$ cat config.mk
export PLATFORM = asap7
export DESIGN_NAME = gs_decimalizer_seq
export DESIGN_NICKNAME = d
export VERILOG_FILES = /design/src/rtl/gs_decimalizer_seq.sv
export SDC_FILE = /design/constraint.sdc
export NUM_CORES = 1
export LEC_CHECK = 0
export BUFFER_PORTS_ARGS = -buffer_cell BUFx3_ASAP7_75t_R
export CAP_MARGIN = 10
export CORE_MARGIN = 2.5
export CORE_UTILIZATION = 56
export CORNER = BC
export CTS_CLUSTER_DIAMETER = 8
export DETAILED_ROUTE_END_ITERATION = 6
export GPL_ROUTABILITY_DRIVEN = 1
export HOLD_SLACK_MARGIN = 2.0
export PLACE_DENSITY = 0.88
export SLEW_MARGIN = 30
export SYNTH_ARGS = -nofsm -noshare
export SYNTH_HDL_FRONTEND = slang
export SYNTH_SLANG_ARGS = --single-unit
export TNS_END_PERCENT = 1
$ cat constraint.sdc
# times in ps, capacitances in fF
create_clock -name clk -period 230 [get_ports clk]
set_input_delay 46 -clock clk [delete_from_list [all_inputs] [get_ports clk]]
set_output_delay 46 -clock clk [all_outputs]
set_load 2 [all_outputs]
$ cat src/rtl/gs_decimalizer_seq.sv
// rtl/gs_decimalizer_seq.sv - time-shared multi-channel binary-to-BCD converter (double dabble)
// Optional macro GS_DECIMALIZER_BLANK_EN generates the leading-zero blank_mask logic.
module gs_decimalizer_seq #(
  parameter int CHANNELS = 6,
  parameter int W_IN     = 8,
  parameter int DIGITS   = 2
) (
  input  logic                            clk,
  input  logic                            reset,
  input  logic                            start,
  input  logic [CHANNELS*W_IN-1:0]        in_values,
  output logic                            busy,
  output logic                            done,
  output logic [CHANNELS*DIGITS*4-1:0]    bcd_out,
  output logic [CHANNELS-1:0]             overflow,
  output logic [CHANNELS*DIGITS-1:0]      blank_mask
);

  localparam int CHW = (CHANNELS > 1) ? $clog2(CHANNELS) : 1;
  localparam int CW  = (W_IN > 1) ? $clog2(W_IN) : 1;
  localparam int BW  = DIGITS * 4;
  localparam logic [CHW-1:0] LAST_CH  = CHW'(CHANNELS - 1);
  localparam logic [CW-1:0]  LAST_BIT = CW'(W_IN - 1);

  typedef enum logic [1:0] {IDLE, LOAD, SHIFT, STORE} state_t;

  state_t                   r_state, w_next_state;
  logic [CHW-1:0]           r_ch;
  logic [CW-1:0]            r_cnt;
  logic [CHANNELS*W_IN-1:0] r_snap;
  logic [W_IN-1:0]          r_bin, w_sel_value, w_bin_shift;
  logic [BW-1:0]            r_acc, w_adj, w_acc_shift, w_res_bcd;
  logic                     r_sticky, w_carry, w_last, r_done;
  logic [CHANNELS*BW-1:0]   r_stage_bcd, w_merge_bcd, r_bcd;
  logic [CHANNELS-1:0]      r_stage_ovf, w_merge_ovf, r_ovf;

  assign w_last   = (r_ch == LAST_CH);
  assign done     = r_done;
  assign bcd_out  = r_bcd;
  assign overflow = r_ovf;

  // State register
  always_ff @(posedge clk) begin
    if (reset) r_state <= IDLE;
    else       r_state <= w_next_state;
  end

  // Next-state decode; busy is simply "not idle", so it drops in the done cycle
  always_comb begin
    w_next_state = r_state;
    busy         = 1'b1;
    case (r_state)
      IDLE: begin
        busy = 1'b0;
        if (start) w_next_state = LOAD;
      end
      LOAD:    w_next_state = SHIFT;
      SHIFT:   if (r_cnt == LAST_BIT) w_next_state = STORE;
      STORE:   w_next_state = w_last ? IDLE : LOAD;
      default: w_next_state = IDLE;
    endcase
  end

  // Pick the snapshot value of the channel being converted
  always_comb begin
    w_sel_value = '0;
    for (int c = 0; c < CHANNELS; c++)
      if (CHW'(c) == r_ch) w_sel_value = r_snap[c*W_IN +: W_IN];
  end

  // Add-3 correction then one-bit shift; the bit leaving the top digit is a 10^DIGITS carry
  always_comb begin
    w_adj = r_acc;
    for (int d = 0; d < DIGITS; d++)
      if (r_acc[d*4 +: 4] >= 4'd5) w_adj[d*4 +: 4] = r_acc[d*4 +: 4] + 4'd3;
    {w_carry, w_acc_shift, w_bin_shift} = {w_adj, r_bin, 1'b0};
  end

  // Saturate to all nines on overflow and merge the channel result into the staged set
  always_comb begin
    w_res_bcd   = r_sticky ? {DIGITS{4'h9}} : r_acc;
    w_merge_bcd = r_stage_bcd;
    w_merge_ovf = r_stage_ovf;
    for (int c = 0; c < CHANNELS; c++) begin
      if (CHW'(c) == r_ch) begin
        w_merge_bcd[c*BW +: BW] = w_res_bcd;
        w_merge_ovf[c]          = r_sticky;
      end
    end
  end

`ifdef GS_DECIMALIZER_BLANK_EN
  logic [DIGITS-1:0]          w_res_blank;
  logic [CHANNELS*DIGITS-1:0] r_stage_blank, w_merge_blank, r_blank;

  assign blank_mask = r_blank;

  // Blank a digit when it and every more significant digit are zero; digit 0 always shows
  always_comb begin
    logic v_zero_run;
    v_zero_run    = 1'b1;
    w_res_blank   = '0;
    for (int d = DIGITS - 1; d > 0; d--) begin
      v_zero_run     = v_zero_run & (r_acc[d*4 +: 4] == 4'd0);
      w_res_blank[d] = v_zero_run & ~r_sticky;
    end
    w_merge_blank = r_stage_blank;
    for (int c = 0; c < CHANNELS; c++)
      if (CHW'(c) == r_ch) w_merge_blank[c*DIGITS +: DIGITS] = w_res_blank;
  end
`else
  assign blank_mask = '0;
`endif

  // Datapath: snapshot, per-channel conversion, staging and atomic publish of results
  always_ff @(posedge clk) begin
    if (reset) begin
      r_ch          <= '0;
      r_cnt         <= '0;
      r_snap        <= '0;
      r_bin         <= '0;
      r_acc         <= '0;
      r_sticky      <= 1'b0;
      r_done        <= 1'b0;
      r_stage_bcd   <= '0;
      r_stage_ovf   <= '0;
      r_bcd         <= '0;
      r_ovf         <= '0;
`ifdef GS_DECIMALIZER_BLANK_EN
      r_stage_blank <= '0;
      r_blank       <= '0;
`endif
    end else begin
      r_done <= 1'b0;
      case (r_state)
        IDLE: begin
          if (start) begin
            r_snap <= in_values;
            r_ch   <= '0;
          end
        end
        LOAD: begin
          r_bin    <= w_sel_value;
          r_acc    <= '0;
          r_sticky <= 1'b0;
          r_cnt    <= '0;
        end
        SHIFT: begin
          r_acc <= w_acc_shift;
          r_bin <= w_bin_shift;
          r_cnt <= r_cnt + CW'(1);
          if (w_carry) r_sticky <= 1'b1;
        end
        STORE: begin
          r_stage_bcd <= w_merge_bcd;
          r_stage_ovf <= w_merge_ovf;
`ifdef GS_DECIMALIZER_BLANK_EN
          r_stage_blank <= w_merge_blank;
`endif
          if (w_last) begin
            r_bcd  <= w_merge_bcd;
            r_ovf  <= w_merge_ovf;
`ifdef GS_DECIMALIZER_BLANK_EN
            r_blank <= w_merge_blank;
`endif
            r_done <= 1'b1;
          end else begin
            r_ch <= r_ch + CHW'(1);
          end
        end
        default: ;
      endcase
    end
  end

endmodule

# ---- Word level (Yosys, flattened, before mapping)
# Index checks and enable logic that the tools add are counted.
dict set report word_totals {
  register_bits 182
  elab_cells 78
  in_bits 51
  output_inout_bits 68
}
dict set report classes {
  mux 35
  magnitude_cmp 2
  addsub 4
  n_bitwise 1
  eq_ne 14
  n_reduce_logical 10
}
# cell n
set ops {}
lappend ops {{$mux 8} 13}
lappend ops {{$pmux 8 s2} 2}
lappend ops {{$pmux 3 s2} 2}
lappend ops {{$mux 1} 10}
lappend ops {{$add 4x2->4 const B} 2}
lappend ops {{$ge 4x3->1 const B} 2}
lappend ops {{$mux 4} 2}
lappend ops {{$ne 2x2->1 const B} 4}
lappend ops {{$pmux 2 s4} 1}
lappend ops {{$reduce_and 2->1} 4}
lappend ops {{$add 3x1->3 const B} 2}
lappend ops {{$eq 2x3->1 const A} 2}
lappend ops {{$eq 3x3->1 const A} 2}
lappend ops {{$eq 3x3->1 const B} 2}
lappend ops {{$mux 3} 2}
lappend ops {{$eq 2x2->1 const B} 2}
lappend ops {{$mux 2} 2}
lappend ops {{$reduce_bool 2->1} 2}
lappend ops {{$eq 1x3->1 const A} 1}
lappend ops {{$logic_not 3->1} 1}
lappend ops {{$reduce_and 3->1} 1}
lappend ops {{$eq 2x1->1 const B} 1}
lappend ops {{$logic_not 2->1} 1}
lappend ops {{$pmux 1 s2} 1}
lappend ops {{2 further kinds} 2}

# ---- Depth between registers and ports, before layout
# Gate-level depths: netlist of the first run.
dict set report depth {
  ltp_word 8
  mapped_depth 7
  depth_no_buf 4
}

# ---- Worst setup path before layout of the first run
# Ideal clock, no wire load.
dict set report synth_timing {
  kind {register -> register}
  start {register r_ch[1]}
  end {register r_stage_ovf[4]}
  synth_period_minus_slack_ps 182.3
  stages_incl_launch_ff 8
  path_buffers 3
  arrival_time_ps 167.1
  slack_ps 47.7
  setup_time_ps 15.2
  required_ps 214.8
  path_cell_list {DFFHQNx1 > INVx1 > BUFx3 > OR4x1 > BUFx6f > BUFx6f > NAND2x1 > OA211x2}
}
dict set report synth_via {
  elab_chain_cells 2
}
# item line
set synth_rtl {}
lappend synth_rtl {{start, declared} 28} ;# logic [CHW-1:0] r_ch;
lappend synth_rtl {{start signal, assigned} 168} ;# r_ch <= r_ch + CHW'(1);
lappend synth_rtl {{$eq 3x3->1} 85} ;# if (CHW'(c) == r_ch) begin
lappend synth_rtl {{$mux 1} 85}
lappend synth_rtl {{end signal, assigned} 156} ;# r_stage_ovf <= w_merge_ovf;
lappend synth_rtl {{end, declared} 35} ;# logic [CHANNELS-1:0] r_stage_ovf, w_merge_ovf, r_ovf;
# Every way passes these cells.
# A chain may end at the register's enable or synchronous reset.

# ---- Worst setup path after layout of the first run
dict set report layout_timing {
  start {register r_state[1]}
  end {output busy}
}
dict set report layout_via {
  elab_chain_cells 2
}
# item line
set layout_rtl {}
lappend layout_rtl {{start, declared} 27} ;# state_t r_state, w_next_state;
lappend layout_rtl {{start signal, assigned} 45} ;# else r_state <= w_next_state;
lappend layout_rtl {{$logic_not 2->1} 52} ;# case (r_state)
lappend layout_rtl {{$mux 1} 52}
lappend layout_rtl {{end, declared} 12} ;# output logic busy,
# Every way passes these cells.

==> metrics.txt, run 1 <==
# TYPE chip_impl_metric gauge
chip_impl_metric{name="detailed_route_wire_length_per_cell",unit="um"} 2.223
chip_impl_metric{name="grt_start_max_net_pins",unit=""} 41
chip_impl_metric{name="start_util",unit="%"} 57.45
chip_impl_metric{name="drv_slew",unit=""} 0
chip_impl_metric{name="cp.required",unit="ps"} 184
chip_impl_metric{name="multi_input_comb_area",unit="um^2"} 56.07
chip_impl_metric{name="clock_tree.buffer_depth",unit=""} 2
chip_impl_metric{name="hpwlAfterDp",unit="um"} 1776
chip_impl_metric{name="route.detailed.vias_per_inst",unit=""} 7.398
chip_impl_metric{name="period_minus_slack",unit="ps"} 222.6
chip_impl_metric{name="cts_clock_pin_slew_for_the_worst_setup_and_hold_paths",unit="ps"} 14
chip_impl_metric{name="pwr_density_cell",unit="nW/um^2"} 24460
chip_impl_metric{name="rows",unit=""} 53
chip_impl_metric{name="width_of_the_die",unit="um"} 19.60
chip_impl_info{name="kind_of_start_point_of_the_critical_path",value="flop"} 1
chip_impl_metric{name="seq_area",unit="um^2"} 50.45
chip_impl_metric{name="vias",unit=""} 8478
chip_impl_metric{name="route.antenna.remaining_nets",unit=""} 0
chip_impl_info{name="rr_endpoint",value="r_snap[23]$_SDFFE_PP0P_"} 1
chip_impl_metric{name="post_route_cells_drive_above_1_share",unit="%"} 41.83
chip_impl_metric{name="clock_latency_on_the_worst_skew_pair",unit="ps"} 64
chip_impl_metric{name="tritoncts_buffer_count",unit=""} 17
chip_impl_metric{name="report.final.setup_viol",unit=""} 0
chip_impl_metric{name="dieArea",unit="um^2"} 384.3
chip_impl_metric{name="worst_slack",unit="ps"} 7.400
chip_impl_info{name="run_status",value="completed"} 1
chip_impl_metric{name="postSynthRegisterBits",unit=""} 173
chip_impl_info{name="min_delay_worst_endpoint",value="r_state[0]$_SDFFE_PP0P_"} 1
chip_impl_metric{name="final-instance-count-excl-fill",unit=""} 1146
chip_impl_metric{name="yosys_warnings",unit=""} 1
chip_impl_metric{name="grt_pass1_vias",unit=""} 7700
chip_impl_metric{name="dieHeight",unit="um"} 19.60
chip_impl_metric{name="max-vdd-ir-drop",unit="V"} 0.009034
chip_impl_info{name="synth-main-ff-cell",value="DFFHQNx1"} 1
chip_impl_info{name="criticalPathCategory",value="reg -> out"} 1
chip_impl_metric{name="final.setup_skew",unit="ps"} 4.106
chip_impl_metric{name="cp_data_arrival_time",unit="ps"} 177
chip_impl_metric{name="worst_hold_path.num_cells",unit=""} 3
chip_impl_metric{name="drtIter0Drc",unit=""} 340
chip_impl_metric{name="fin_crit_sh",unit="%"} 96.78
chip_impl_metric{name="relSlewSlack",unit="%"} 68.76
chip_impl_metric{name="ff2ff_path_depth",unit=""} 5
chip_impl_metric{name="route.detailed.drc",unit=""} 0
chip_impl_metric{name="h-tree-depth",unit=""} 4
chip_impl_metric{name="setup_tns",unit="ps"} 0
chip_impl_metric{name="maximum_operating_frequency",unit="MHz"} 4492
chip_impl_metric{name="post_dp_cell_area",unit="um^2"} 127.8
chip_impl_info{name="layout.cells.most_common",value="DFFHQNx1"} 1
chip_impl_metric{name="seq_total_area_yosys",unit="%"} 42.24
chip_impl_metric{name="core_area",unit="um^2"} 207.9
chip_impl_metric{name="grtUsageTotal",unit="%"} 7.887
chip_impl_info{name="cts_root_buffer",value="BUFx4"} 1
chip_impl_metric{name="max-cap-violations",unit=""} 0
chip_impl_metric{name="finalWeightedCongestion",unit=""} 0.5505
chip_impl_metric{name="syn-instance-count",unit=""} 911
chip_impl_metric{name="leakage",unit="nW"} 91.61
chip_impl_metric{name="area_growth_syn_to_layout",unit="%"} 14.98
chip_impl_info{name="critical_register_to_register_path_startpoint",value="r_state[1]$_SDFFE_PP0P_"} 1
chip_impl_metric{name="num-fill-cells",unit=""} 870
chip_impl_info{name="commonest_cells_after_routing_fill_and_taps_aside",value="173 x DFFHQNx1, 149 x OA211x2, 126 x BUFx3, 122 x NAND2x1, 116 x INVx1"} 1
chip_impl_metric{name="num-nets-final",unit=""} 1078
chip_impl_info{name="hp-class",value="in -> reg"} 1
chip_impl_info{name="rsz0062_at_grt",value="no"} 1
chip_impl_metric{name="timing_worst_slew_pin_value",unit="ps"} 99.97
chip_impl_metric{name="finalInstanceArea",unit="um^2"} 137.3
chip_impl_metric{name="hold_viol_final",unit=""} 0
chip_impl_metric{name="cts_post_setup_buffers_inserted",unit=""} 0
chip_impl_metric{name="wire_length_of_the_first_global_routing_pass",unit="um"} 4011
chip_impl_metric{name="place.port_buffers",unit=""} 106
chip_impl_metric{name="detailedPlace.worstSlack",unit="ps"} 26.84
chip_impl_info{name="critPathCaptureType",value="output port"} 1
chip_impl_metric{name="global_route_total_overflow",unit=""} 0
chip_impl_metric{name="worstPathMaxFanout",unit=""} 26
chip_impl_metric{name="timing.reg2reg.setup_slack",unit="ps"} 22
chip_impl_metric{name="syn_area",unit="um^2"} 119.4
chip_impl_metric{name="avgSynthCellArea",unit="um^2"} 0.1311
chip_impl_metric{name="drt-pass1-iter-count",unit=""} 6
chip_impl_metric{name="proportion_of_synthesized_flip_flops_having_asynchronous_set_or_reset",unit="%"} 0
chip_impl_metric{name="cts_sinks",unit=""} 173
chip_impl_metric{name="total_routed_wirelength",unit="um"} 2548
chip_impl_info{name="cts_tree",value="built"} 1
chip_impl_info{name="worstHoldStart",value="start"} 1
chip_impl_metric{name="n_antenna_cell",unit=""} 0
chip_impl_metric{name="io-pin-count",unit=""} 119
chip_impl_metric{name="placed_cells_incl_taps",unit=""} 1066
chip_impl_metric{name="yosys.cell_types.count",unit=""} 35
-- cells by family after synthesis --
logic type             synth area share (%)
XOR/XNOR                             0.6715
AND/OR/NAND/NOR                       19.57
flip-flops                            42.24
AO/OA/AOI/OAI                         26.60
buffers and inverters                 10.88
other                               0.03663
-- how the worst max path moves through the flow --
stage | from | end | slack (ps) | cells after the start
2_1_floorplan | r_ch[1]$_SDFFE_PP0P_ | r_stage_ovf[4]$_SDFFE_PP0P_ | 48 | 7
3_3_place_gp | r_state[1]$_SDFFE_PP0P_ | r_bin[3]$_SDFFE_PP0P_ | 29 | 5
3_5_place_dp | r_ch[1]$_SDFFE_PP0P_ | r_stage_ovf[3]$_SDFFE_PP0P_ | 27 | 5
4_1_cts | r_state[1]$_SDFFE_PP0P_ | busy | 0.6 | 3
5_1_grt | r_state[1]$_SDFFE_PP0P_ | busy | 0.09 | 3
6_report | r_state[1]$_SDFFE_PP0P_ | busy | 7 | 3
-- layer usage --
metal,up-vias,global-route usage (%),wire length [um]
M7,-,0,0
M6,0,0,0
M5,0,1.643,59
M4,70,3.806,332
M3,562,15.58,1231
M2,4499,17.35,924
M1,3347,-,-
-- timing repair --
action                                  CTS  global route
hold buffers                             48             0
endpoints found under the hold margin    48             0
endpoints found under the setup margin    0             1
resized for setup                         0             1
-- final cells by class --
| type | instances | area share, % |
|---|---|---|
| timing repair buffer | 185 | 11.72 |
| multi-input combinational | 521 | 40.84 |
| inverter | 117 | 3.738 |
| sequential | 173 | 36.74 |
| tap | 106 | 2.251 |
| tie | 12 | 0.3822 |
| clock buffer | 25 | 3.791 |
| clock inverter | 7 | 0.5415 |
-- state kept, by name, indices dropped and copies added (netlist names) --
| register | cells |
|---|---|
| bcd_out | 48 |
| r_snap | 48 |
| r_stage_bcd | 40 |
| r_acc | 8 |
| r_bin | 8 |
| overflow | 6 |
| r_stage_ovf | 5 |
| r_ch | 3 |
| r_cnt | 3 |
| r_state | 2 |
| done | 1 |
| r_sticky | 1 |
-- metrics by stage --
| stage | utilization (%) | total power, mW | hold slack [ps] |
|---|---|---|---|
| CTS | 66.04 | 3.353 | 3.787 |
| finish | 66.06 | 3.359 | 4.372 |
| global placement | 61.50 | 2.233 | 36.10 |
| floorplan | - | 2.167 | 35.13 |
| global route | 66.06 | 3.433 | 2.703 |
| detailed placement | 61.50 | 2.243 | 36.34 |
-- cells in the mapped netlist (all sizes together) (2+ instances only) --
master / n / area, um^2
DFFHQN: 173 / 50.45
OA211: 149 / 17.38
NAND2: 123 / 10.82
INV: 117 / 5.118
BUF: 99 / 7.873
OR3: 38 / 3.324
AND2: 27 / 2.362
OR4: 27 / 2.756
AO21: 25 / 2.187
AOI211: 21 / 3.674
AOI21: 20 / 2.333
OR2: 14 / 1.225
OA21: 10 / 1.021
AO32: 9 / 1.050
OAI21: 9 / 1.050
OR5: 9 / 1.050
AND3: 8 / 0.7144
NOR2: 8 / 0.6998
AO211: 5 / 1.166
AO221: 4 / 0.5832
OA31: 3 / 0.6561
XOR2: 3 / 0.4811
OAI22: 2 / 0.2916
XNOR2: 2 / 0.3208
-- worst max-delay path, cell delays in order, from the launching register on --
cell and delay [ps]:
DFFHQNx1 49, BUFx4f 31, NAND2x1 14, BUFx3 15
-- power by group --
group	switching, mW	internal, mW	leakage (nW)	total [mW]
logic	0.434	0.376	57.7	0.811
registers	0.106	1.32	28.3	1.43
clock network	0.463	0.659	5.58	1.12
No activity file was read; power rests on OpenSTA's default activity.
==> inputs of run 2 (changes only) <==
--- a/config.mk
+++ b/config.mk
@@ -8,13 +8,13 @@
 export BUFFER_PORTS_ARGS = -buffer_cell BUFx3_ASAP7_75t_R
 export CAP_MARGIN = 10
 export CORE_MARGIN = 2.5
-export CORE_UTILIZATION = 56
+export CORE_UTILIZATION = 53
 export CORNER = BC
 export CTS_CLUSTER_DIAMETER = 8
 export DETAILED_ROUTE_END_ITERATION = 6
 export GPL_ROUTABILITY_DRIVEN = 1
 export HOLD_SLACK_MARGIN = 2.0
-export PLACE_DENSITY = 0.88
+export PLACE_DENSITY = 0.87
 export SLEW_MARGIN = 30
 export SYNTH_ARGS = -nofsm -noshare
 export SYNTH_HDL_FRONTEND = slang
==> constraint.sdc (replaced) <==
# times in ps, capacitances in fF
create_clock -name clk -period 200 [get_ports clk]
set_input_delay 10 -clock clk [delete_from_list [all_inputs] [get_ports clk]]
set_output_delay 10 -clock clk [all_outputs]
set_load 2 [all_outputs]
==> metrics.txt, run 2 (synthesis results as in run 1) <==
# TYPE chip_impl_metric gauge
chip_impl_metric{name="pwr_density_cell",unit="nW/um^2"} 26880
chip_impl_metric{name="power_frac_seq",unit="%"} 40.3
chip_impl_metric{name="cell_internal_pwr",unit="mW"} 2.772
chip_impl_metric{name="num-fill-cells",unit=""} 903
chip_impl_metric{name="hold_viol_final",unit=""} 0
chip_impl_metric{name="grt_pass1_vias",unit=""} 8873
chip_impl_info{name="commonest_cells_after_routing_fill_and_taps_aside",value="198 x BUFx2, 172 x DFFHQNx1, 149 x OA211x2, 135 x BUFx3, 122 x NAND2x1"} 1
chip_impl_metric{name="cp.required",unit="ps"} 261
chip_impl_metric{name="global_route_total_overflow",unit=""} 0
chip_impl_metric{name="hpwlAfterDp",unit="um"} 1829
chip_impl_metric{name="place.port_buffers",unit=""} 106
chip_impl_metric{name="max-vdd-ir-drop",unit="V"} 0.009548
chip_impl_metric{name="total_routed_wirelength",unit="um"} 2998
chip_impl_info{name="cts_root_buffer",value="BUFx4"} 1
chip_impl_metric{name="cts_clock_pin_slew_for_the_worst_setup_and_hold_paths",unit="ps"} 14
chip_impl_metric{name="cp_data_arrival_time",unit="ps"} 260
chip_impl_metric{name="swShare",unit="%"} 31.59
chip_impl_metric{name="detailed_route_wire_length_per_cell",unit="um"} 2.289
chip_impl_metric{name="share_clk_of_total_power",unit="%"} 31.9
chip_impl_metric{name="netSwitchingPower",unit="mW"} 1.280
chip_impl_metric{name="num-nets-final",unit=""} 1240
chip_impl_metric{name="start_util",unit="%"} 54.76
chip_impl_metric{name="route.detailed.vias_per_inst",unit=""} 7.260
chip_impl_metric{name="fin_crit_sh",unit="%"} 99.46
chip_impl_metric{name="cts_sinks",unit=""} 173
chip_impl_metric{name="setup_tns",unit="ps"} 0
chip_impl_metric{name="n_antenna_cell",unit=""} 0
chip_impl_metric{name="grt_start_max_net_pins",unit=""} 52
chip_impl_info{name="kind_of_start_point_of_the_critical_path",value="flop"} 1
chip_impl_metric{name="period_minus_slack",unit="ps"} 198.9
chip_impl_metric{name="dieHeight",unit="um"} 20.01
chip_impl_metric{name="finalWeightedCongestion",unit=""} 0.5578
chip_impl_metric{name="final.setup_skew",unit="ps"} 5.212
chip_impl_metric{name="max-cap-violations",unit=""} 0
chip_impl_metric{name="clock_latency_on_the_worst_skew_pair",unit="ps"} 66
chip_impl_metric{name="maximum_operating_frequency",unit="MHz"} 5027
chip_impl_metric{name="core_area",unit="um^2"} 218.1
chip_impl_metric{name="vias",unit=""} 9511
chip_impl_metric{name="drt-pass1-iter-count",unit=""} 4
chip_impl_metric{name="wire_length_of_the_first_global_routing_pass",unit="um"} 4646
chip_impl_metric{name="report.final.setup_viol",unit=""} 0
chip_impl_metric{name="totalPowerFinal",unit="mW"} 4.053
chip_impl_metric{name="clock_tree.buffer_depth",unit=""} 2
chip_impl_info{name="run_status",value="completed"} 1
chip_impl_metric{name="width_of_the_die",unit="um"} 20.01
chip_impl_metric{name="io-pin-count",unit=""} 119
chip_impl_info{name="critPathCaptureType",value="flop"} 1
chip_impl_metric{name="post_route_cells_drive_above_1_share",unit="%"} 49.75
chip_impl_info{name="criticalPathCategory",value="reg -> reg"} 1
chip_impl_metric{name="seq_area",unit="um^2"} 50.46
chip_impl_metric{name="relSlewSlack",unit="%"} 67.33
chip_impl_metric{name="finalCoreUtilization",unit="%"} 69.12
chip_impl_metric{name="route.detailed.drc",unit=""} 0
chip_impl_metric{name="leakage",unit="nW"} 100.6
chip_impl_metric{name="tritoncts_buffer_count",unit=""} 17
chip_impl_info{name="cts_tree",value="built"} 1
chip_impl_metric{name="drtIter0Drc",unit=""} 239
chip_impl_metric{name="h-tree-depth",unit=""} 4
chip_impl_info{name="rsz0062_at_grt",value="no"} 1
chip_impl_metric{name="route.antenna.remaining_nets",unit=""} 0
chip_impl_metric{name="pwr-share-comb",unit="%"} 27.8
chip_impl_info{name="hp-class",value="in -> reg"} 1
chip_impl_metric{name="timing_worst_slew_pin_value",unit="ps"} 104.5
chip_impl_metric{name="area_growth_syn_to_layout",unit="%"} 26.22
chip_impl_metric{name="drv_slew",unit=""} 0
chip_impl_metric{name="rows",unit=""} 54
chip_impl_metric{name="multi_input_comb_area",unit="um^2"} 56.07
chip_impl_metric{name="grtUsageTotal",unit="%"} 8.793
chip_impl_metric{name="worstPathMaxFanout",unit=""} 39
chip_impl_metric{name="dieArea",unit="um^2"} 400.4
chip_impl_info{name="layout.cells.most_common",value="BUFx2"} 1
[run 2: cell count changes in the layout (fill, tap and decap cells not counted), sizes merged]
cell     before  now
CKINVDC       0    6
INV         124  122
BUF         210  368
[run 2: timing repair]
action                                 4_1_cts  5_1_grt
hold buffers                               198        0
gates resized for setup                      0        2
setup endpoints to repair                    0       45
setup buffers                                0        1
endpoints found under the hold margin       83        0
[run 2: layout make-up]
type                    count  area share, %
clock inverters            11          1.693
repair buffers            347          18.74
multi-input cells         521          37.20
inverters                 117          3.405
clock buffers              21          3.047
well taps                 108          2.089
flip-flops and latches    173          33.48
tie cells                  12         0.3482
[run 2: critical path, cell delays in order, from the launching register on]
cell and delay (ps):
DFFHQNx1 48, BUFx6f 25, NAND3x2 21, BUFx6f 26, NAND2x1 11, OA211x2 28
BUFx2 14
[run 2: power groups by stage]
stage / Combinational, mW / Sequential (mW) / Clock [mW]
finish: 1.13 / 1.63 / 1.29
global route: 1.16 / 1.64 / 1.33
CTS: 1.08 / 1.63 / 1.28
detailed placement: 0.924 / 1.67 / 0
global placement: 0.912 / 1.67 / 0
floorplan: 0.853 / 1.64 / 0
[run 2: per-layer routing]
metal	track usage (%)	routed length, um	share of wire (%)
M2	17.62	1002	33
M3	18.91	1548	52
M4	4.024	365	12
M5	1.935	82	2.7
M6	0	0	0
M7	0	0	0
[run 2: path summary, 6_finish.rpt]
kind | startpoint | endpoint | slack (ps) | depth (start not counted)
max reg2reg | r_state[1]$_SDFFE_PP0P_ | r_snap[15]$_SDFFE_PP0P_ | 1 | 6
max | r_state[1]$_SDFFE_PP0P_ | r_snap[15]$_SDFFE_PP0P_ | 1 | 6
min reg2reg | bcd_out[44]$_SDFFE_PP0P_ | bcd_out[44]$_SDFFE_PP0P_ | 36 | 1
min | start | r_ch[2]$_SDFFE_PP0P_ | 12 | 6
[run 2: stage by stage]
stage               worst slack [ps]  std cells  hold WS (ps)  instance area, um^2
floorplan                      17.72        922         18.13                119.9
global placement               9.156       1079         31.56                129.0
detailed placement             6.769       1079         31.68                129.0
CTS                           0.5189       1309         10.35                150.6
global route                   2.068       1310         9.368                150.7
finish                         1.076       1310         11.53                150.7
==> inputs of run 3 (changes only) <==
--- a/config.mk
+++ b/config.mk
@@ -5,16 +5,16 @@
 export SDC_FILE = /design/constraint.sdc
 export NUM_CORES = 1
 export LEC_CHECK = 0
-export BUFFER_PORTS_ARGS = -buffer_cell BUFx3_ASAP7_75t_R
 export CAP_MARGIN = 10
-export CORE_MARGIN = 2.5
-export CORE_UTILIZATION = 53
+export CORE_MARGIN = 1.2
+export CORE_UTILIZATION = 56
 export CORNER = BC
 export CTS_CLUSTER_DIAMETER = 8
 export DETAILED_ROUTE_END_ITERATION = 6
+export DONT_BUFFER_PORTS = 1
 export GPL_ROUTABILITY_DRIVEN = 1
 export HOLD_SLACK_MARGIN = 2.0
-export PLACE_DENSITY = 0.87
+export PLACE_DENSITY = 0.86
 export SLEW_MARGIN = 30
 export SYNTH_ARGS = -nofsm -noshare
 export SYNTH_HDL_FRONTEND = slang
==> metrics.txt, run 3 (synthesis results as in run 1) <==
# TYPE chip_impl_metric gauge
chip_impl_info{name="run_status",value="finished with violations"} 1
chip_impl_info{name="violations",value="setup timing"} 1
chip_impl_metric{name="h-tree-depth",unit=""} 4
chip_impl_metric{name="wire_length_of_the_first_global_routing_pass",unit="um"} 4279
chip_impl_metric{name="start_util",unit="%"} 57.45
chip_impl_metric{name="max-vdd-ir-drop",unit="V"} 0.01026
chip_impl_metric{name="num-nets-final",unit=""} 1174
chip_impl_metric{name="hold_viol_final",unit=""} 0
chip_impl_metric{name="place.port_buffers",unit=""} 0
chip_impl_metric{name="n_antenna_cell",unit=""} 0
chip_impl_info{name="kind_of_start_point_of_the_critical_path",value="flop"} 1
chip_impl_metric{name="fin_crit_sh",unit="%"} 100.5
chip_impl_metric{name="width_of_the_die",unit="um"} 17.00
chip_impl_metric{name="cp_data_arrival_time",unit="ps"} 260
chip_impl_metric{name="relSlewSlack",unit="%"} 53.53
chip_impl_metric{name="worst_slack",unit="ps"} -0.9637
chip_impl_metric{name="setup_tns",unit="ps"} -0.9637
chip_impl_metric{name="area_growth_syn_to_layout",unit="%"} 20.61
chip_impl_metric{name="route.detailed.vias_per_inst",unit=""} 7.587
chip_impl_metric{name="share_clk_of_total_power",unit="%"} 30.6
chip_impl_info{name="critPathSlowestCell",value="DFFHQNx2"} 1
chip_impl_metric{name="vias",unit=""} 9416
chip_impl_info{name="path_common_cell",value="BUFx6f"} 1
chip_impl_info{name="rsz0062_at_grt",value="yes"} 1
chip_impl_metric{name="grt_start_max_net_pins",unit=""} 49
chip_impl_info{name="criticalPathCategory",value="reg -> reg"} 1
chip_impl_metric{name="total_routed_wirelength",unit="um"} 2921
chip_impl_metric{name="finalWeightedCongestion",unit=""} 0.5571
chip_impl_metric{name="seq_area",unit="um^2"} 50.46
chip_impl_info{name="cts_root_buffer",value="BUFx4"} 1
chip_impl_info{name="path_cells",value="BUFx6f -> NAND3x2 -> BUFx3 -> BUFx6f -> NAND2x1 -> OA211x2 -> BUFx2"} 1
chip_impl_metric{name="core_area",unit="um^2"} 207.9
chip_impl_metric{name="multi_input_comb_area",unit="um^2"} 56.13
chip_impl_metric{name="drtIter0Drc",unit=""} 273
chip_impl_metric{name="hpwlAfterDp",unit="um"} 1597
chip_impl_metric{name="grt_pass1_vias",unit=""} 8177
chip_impl_metric{name="drv_slew",unit=""} 0
chip_impl_metric{name="cell_internal_pwr",unit="mW"} 2.739
chip_impl_metric{name="dieArea",unit="um^2"} 289.1
chip_impl_metric{name="pwr_density_cell",unit="nW/um^2"} 27920
chip_impl_metric{name="cp.buffers_inverters",unit=""} 4
chip_impl_metric{name="cts_clock_pin_slew_for_the_worst_setup_and_hold_paths",unit="ps"} 13
chip_impl_metric{name="power_frac_seq",unit="%"} 40.8
chip_impl_metric{name="route.antenna.remaining_nets",unit=""} 0
chip_impl_metric{name="timing.critical_path.slowest_cell_delay",unit="ps"} 51
chip_impl_metric{name="netSwitchingPower",unit="mW"} 1.282
chip_impl_info{name="critPathCaptureType",value="flop"} 1
chip_impl_metric{name="max-cap-violations",unit=""} 0
chip_impl_metric{name="cp.required",unit="ps"} 259
chip_impl_metric{name="clock_latency_on_the_worst_skew_pair",unit="ps"} 65
chip_impl_metric{name="num-fill-cells",unit=""} 819
chip_impl_metric{name="post_route_cells_drive_above_1_share",unit="%"} 46.87
chip_impl_info{name="cts_tree",value="built"} 1
chip_impl_metric{name="maximum_operating_frequency",unit="MHz"} 4976
chip_impl_metric{name="clock_tree.buffer_depth",unit=""} 2
chip_impl_metric{name="cts_sinks",unit=""} 173
chip_impl_metric{name="detailedPlace.worstSlack",unit="ps"} 5.052
chip_impl_metric{name="worstPathMaxFanout",unit=""} 18
chip_impl_info{name="dominant_delay_contributor_by_cell_family_on_the_critical_path",value="buffers and inverters"} 1
chip_impl_metric{name="rows",unit=""} 53
chip_impl_info{name="layout.cells.most_common",value="BUFx2"} 1
chip_impl_metric{name="route.detailed.drc",unit=""} 0
chip_impl_metric{name="drt-pass1-iter-count",unit=""} 4
chip_impl_metric{name="route.m4.wl",unit="um"} 343
chip_impl_metric{name="grtUsageTotal",unit="%"} 11.56
chip_impl_metric{name="dieHeight",unit="um"} 17.00
chip_impl_metric{name="report.final.setup_viol",unit=""} 1
chip_impl_metric{name="swShare",unit="%"} 31.89
chip_impl_metric{name="m3_wirelength",unit="um"} 1522
chip_impl_metric{name="io-pin-count",unit=""} 119
chip_impl_metric{name="final.setup_skew",unit="ps"} 5.253
chip_impl_metric{name="leakage",unit="nW"} 93.66
chip_impl_info{name="commonest_cells_after_routing_fill_and_taps_aside",value="235 x BUFx2, 172 x DFFHQNx1, 149 x OA211x2, 121 x NAND2x1, 116 x INVx1"} 1
chip_impl_metric{name="detailed_route_wire_length_per_cell",unit="um"} 2.354
chip_impl_metric{name="m2_length",unit="um"} 960
chip_impl_metric{name="pwr-share-comb",unit="%"} 28.5
chip_impl_metric{name="tritoncts_buffer_count",unit=""} 17
chip_impl_metric{name="global_route_total_overflow",unit=""} 0
chip_impl_info{name="hp-class",value="in -> reg"} 1
chip_impl_metric{name="timing_worst_slew_pin_value",unit="ps"} 148.7
chip_impl_metric{name="period_minus_slack",unit="ps"} 201.0
==> run 3: cell count changes in the layout (fill, tap and decap cells not counted) <==
cell	change
BUFx6f	+6
INVx8	-1
BUFx3	-108
CKINVDCx6p67	-2
NAND2x2	+1
INVx6	+2
BUFx12	-1
INVx2	-1
BUFx2	+37
NAND2x1	-1
INVx3	+1
==> run 3: repair_timing <==
action | CTS | global route
hold buffers | 201 | 33
pin swaps | 0 | 1
gates resized for setup | 2 | 2
endpoints found under the setup margin | 1 | 49
hold endpoints to repair | 86 | 33
setup buffers | 0 | 5
==> run 3: final timing paths <==
kind                            startpoint                       end  slack [ps]  depth (start not counted)
setup / recovery   r_state[1]$_SDFFE_PP0P_   r_snap[23]$_SDFFE_PP0P_          -1                          7
hold / removal                       reset  bcd_out[41]$_SDFFE_PP0P_           4                          3
setup reg to reg   r_state[1]$_SDFFE_PP0P_   r_snap[23]$_SDFFE_PP0P_          -1                          7
hold reg to reg   overflow[5]$_SDFFE_PP0P_  overflow[5]$_SDFFE_PP0P_          36                          1
==> run 3: worst min-delay path, cell delays in order <==
cell     delay, ps
BUFx2           10
BUFx2           42
AOI21x1         12
==> run 3: final cells by class <==
cell class	instances	area share, %
Clock buffer	21	3.077
Clock inverter	10	1.346
Inverter	117	3.573
Multi-Input combinational cell	521	38.97
Sequential cell	173	35.03
Tap cell	106	2.146
Tie cell	12	0.3644
Timing Repair Buffer	281	15.49
==> run 3: power groups by stage <==
stage | Clock (mW) | Combinational (mW) | Sequential (mW)
detailed placement | 0 | 0.887 | 1.68
floorplan | 0 | 0.853 | 1.64
CTS | 1.22 | 1.05 | 1.64
global route | 1.27 | 1.18 | 1.65
global placement | 0 | 0.878 | 1.68
finish | 1.23 | 1.15 | 1.64
==> run 3: through the flow <==
step	utilization [%]	power [mW]	hold slack, ps	instances	instance area, um^2
final	69.29	4.021	3.846	1241	144.0
after global routing	69.29	4.092	1.270	1241	144.0
after CTS	67.86	3.909	-0.3110	1203	141.1
after detailed placement	57.73	2.563	8.566	971	120.0
after global placement	57.73	2.553	8.125	971	120.0
after floorplan	-	2.492	18.13	922	119.9
==> run 3: metal layers <==
metal / GRT usage [%] / vias to the layer above / part of all wire, %
M6: 0 / 0 / 0
M3: 24.76 / 783 / 52
M7: 0 / - / 0
M5: 2.489 / 0 / 3.2
M2: 25.08 / 4983 / 33
M1: - / 3539 / -
M4: 3.644 / 111 / 12
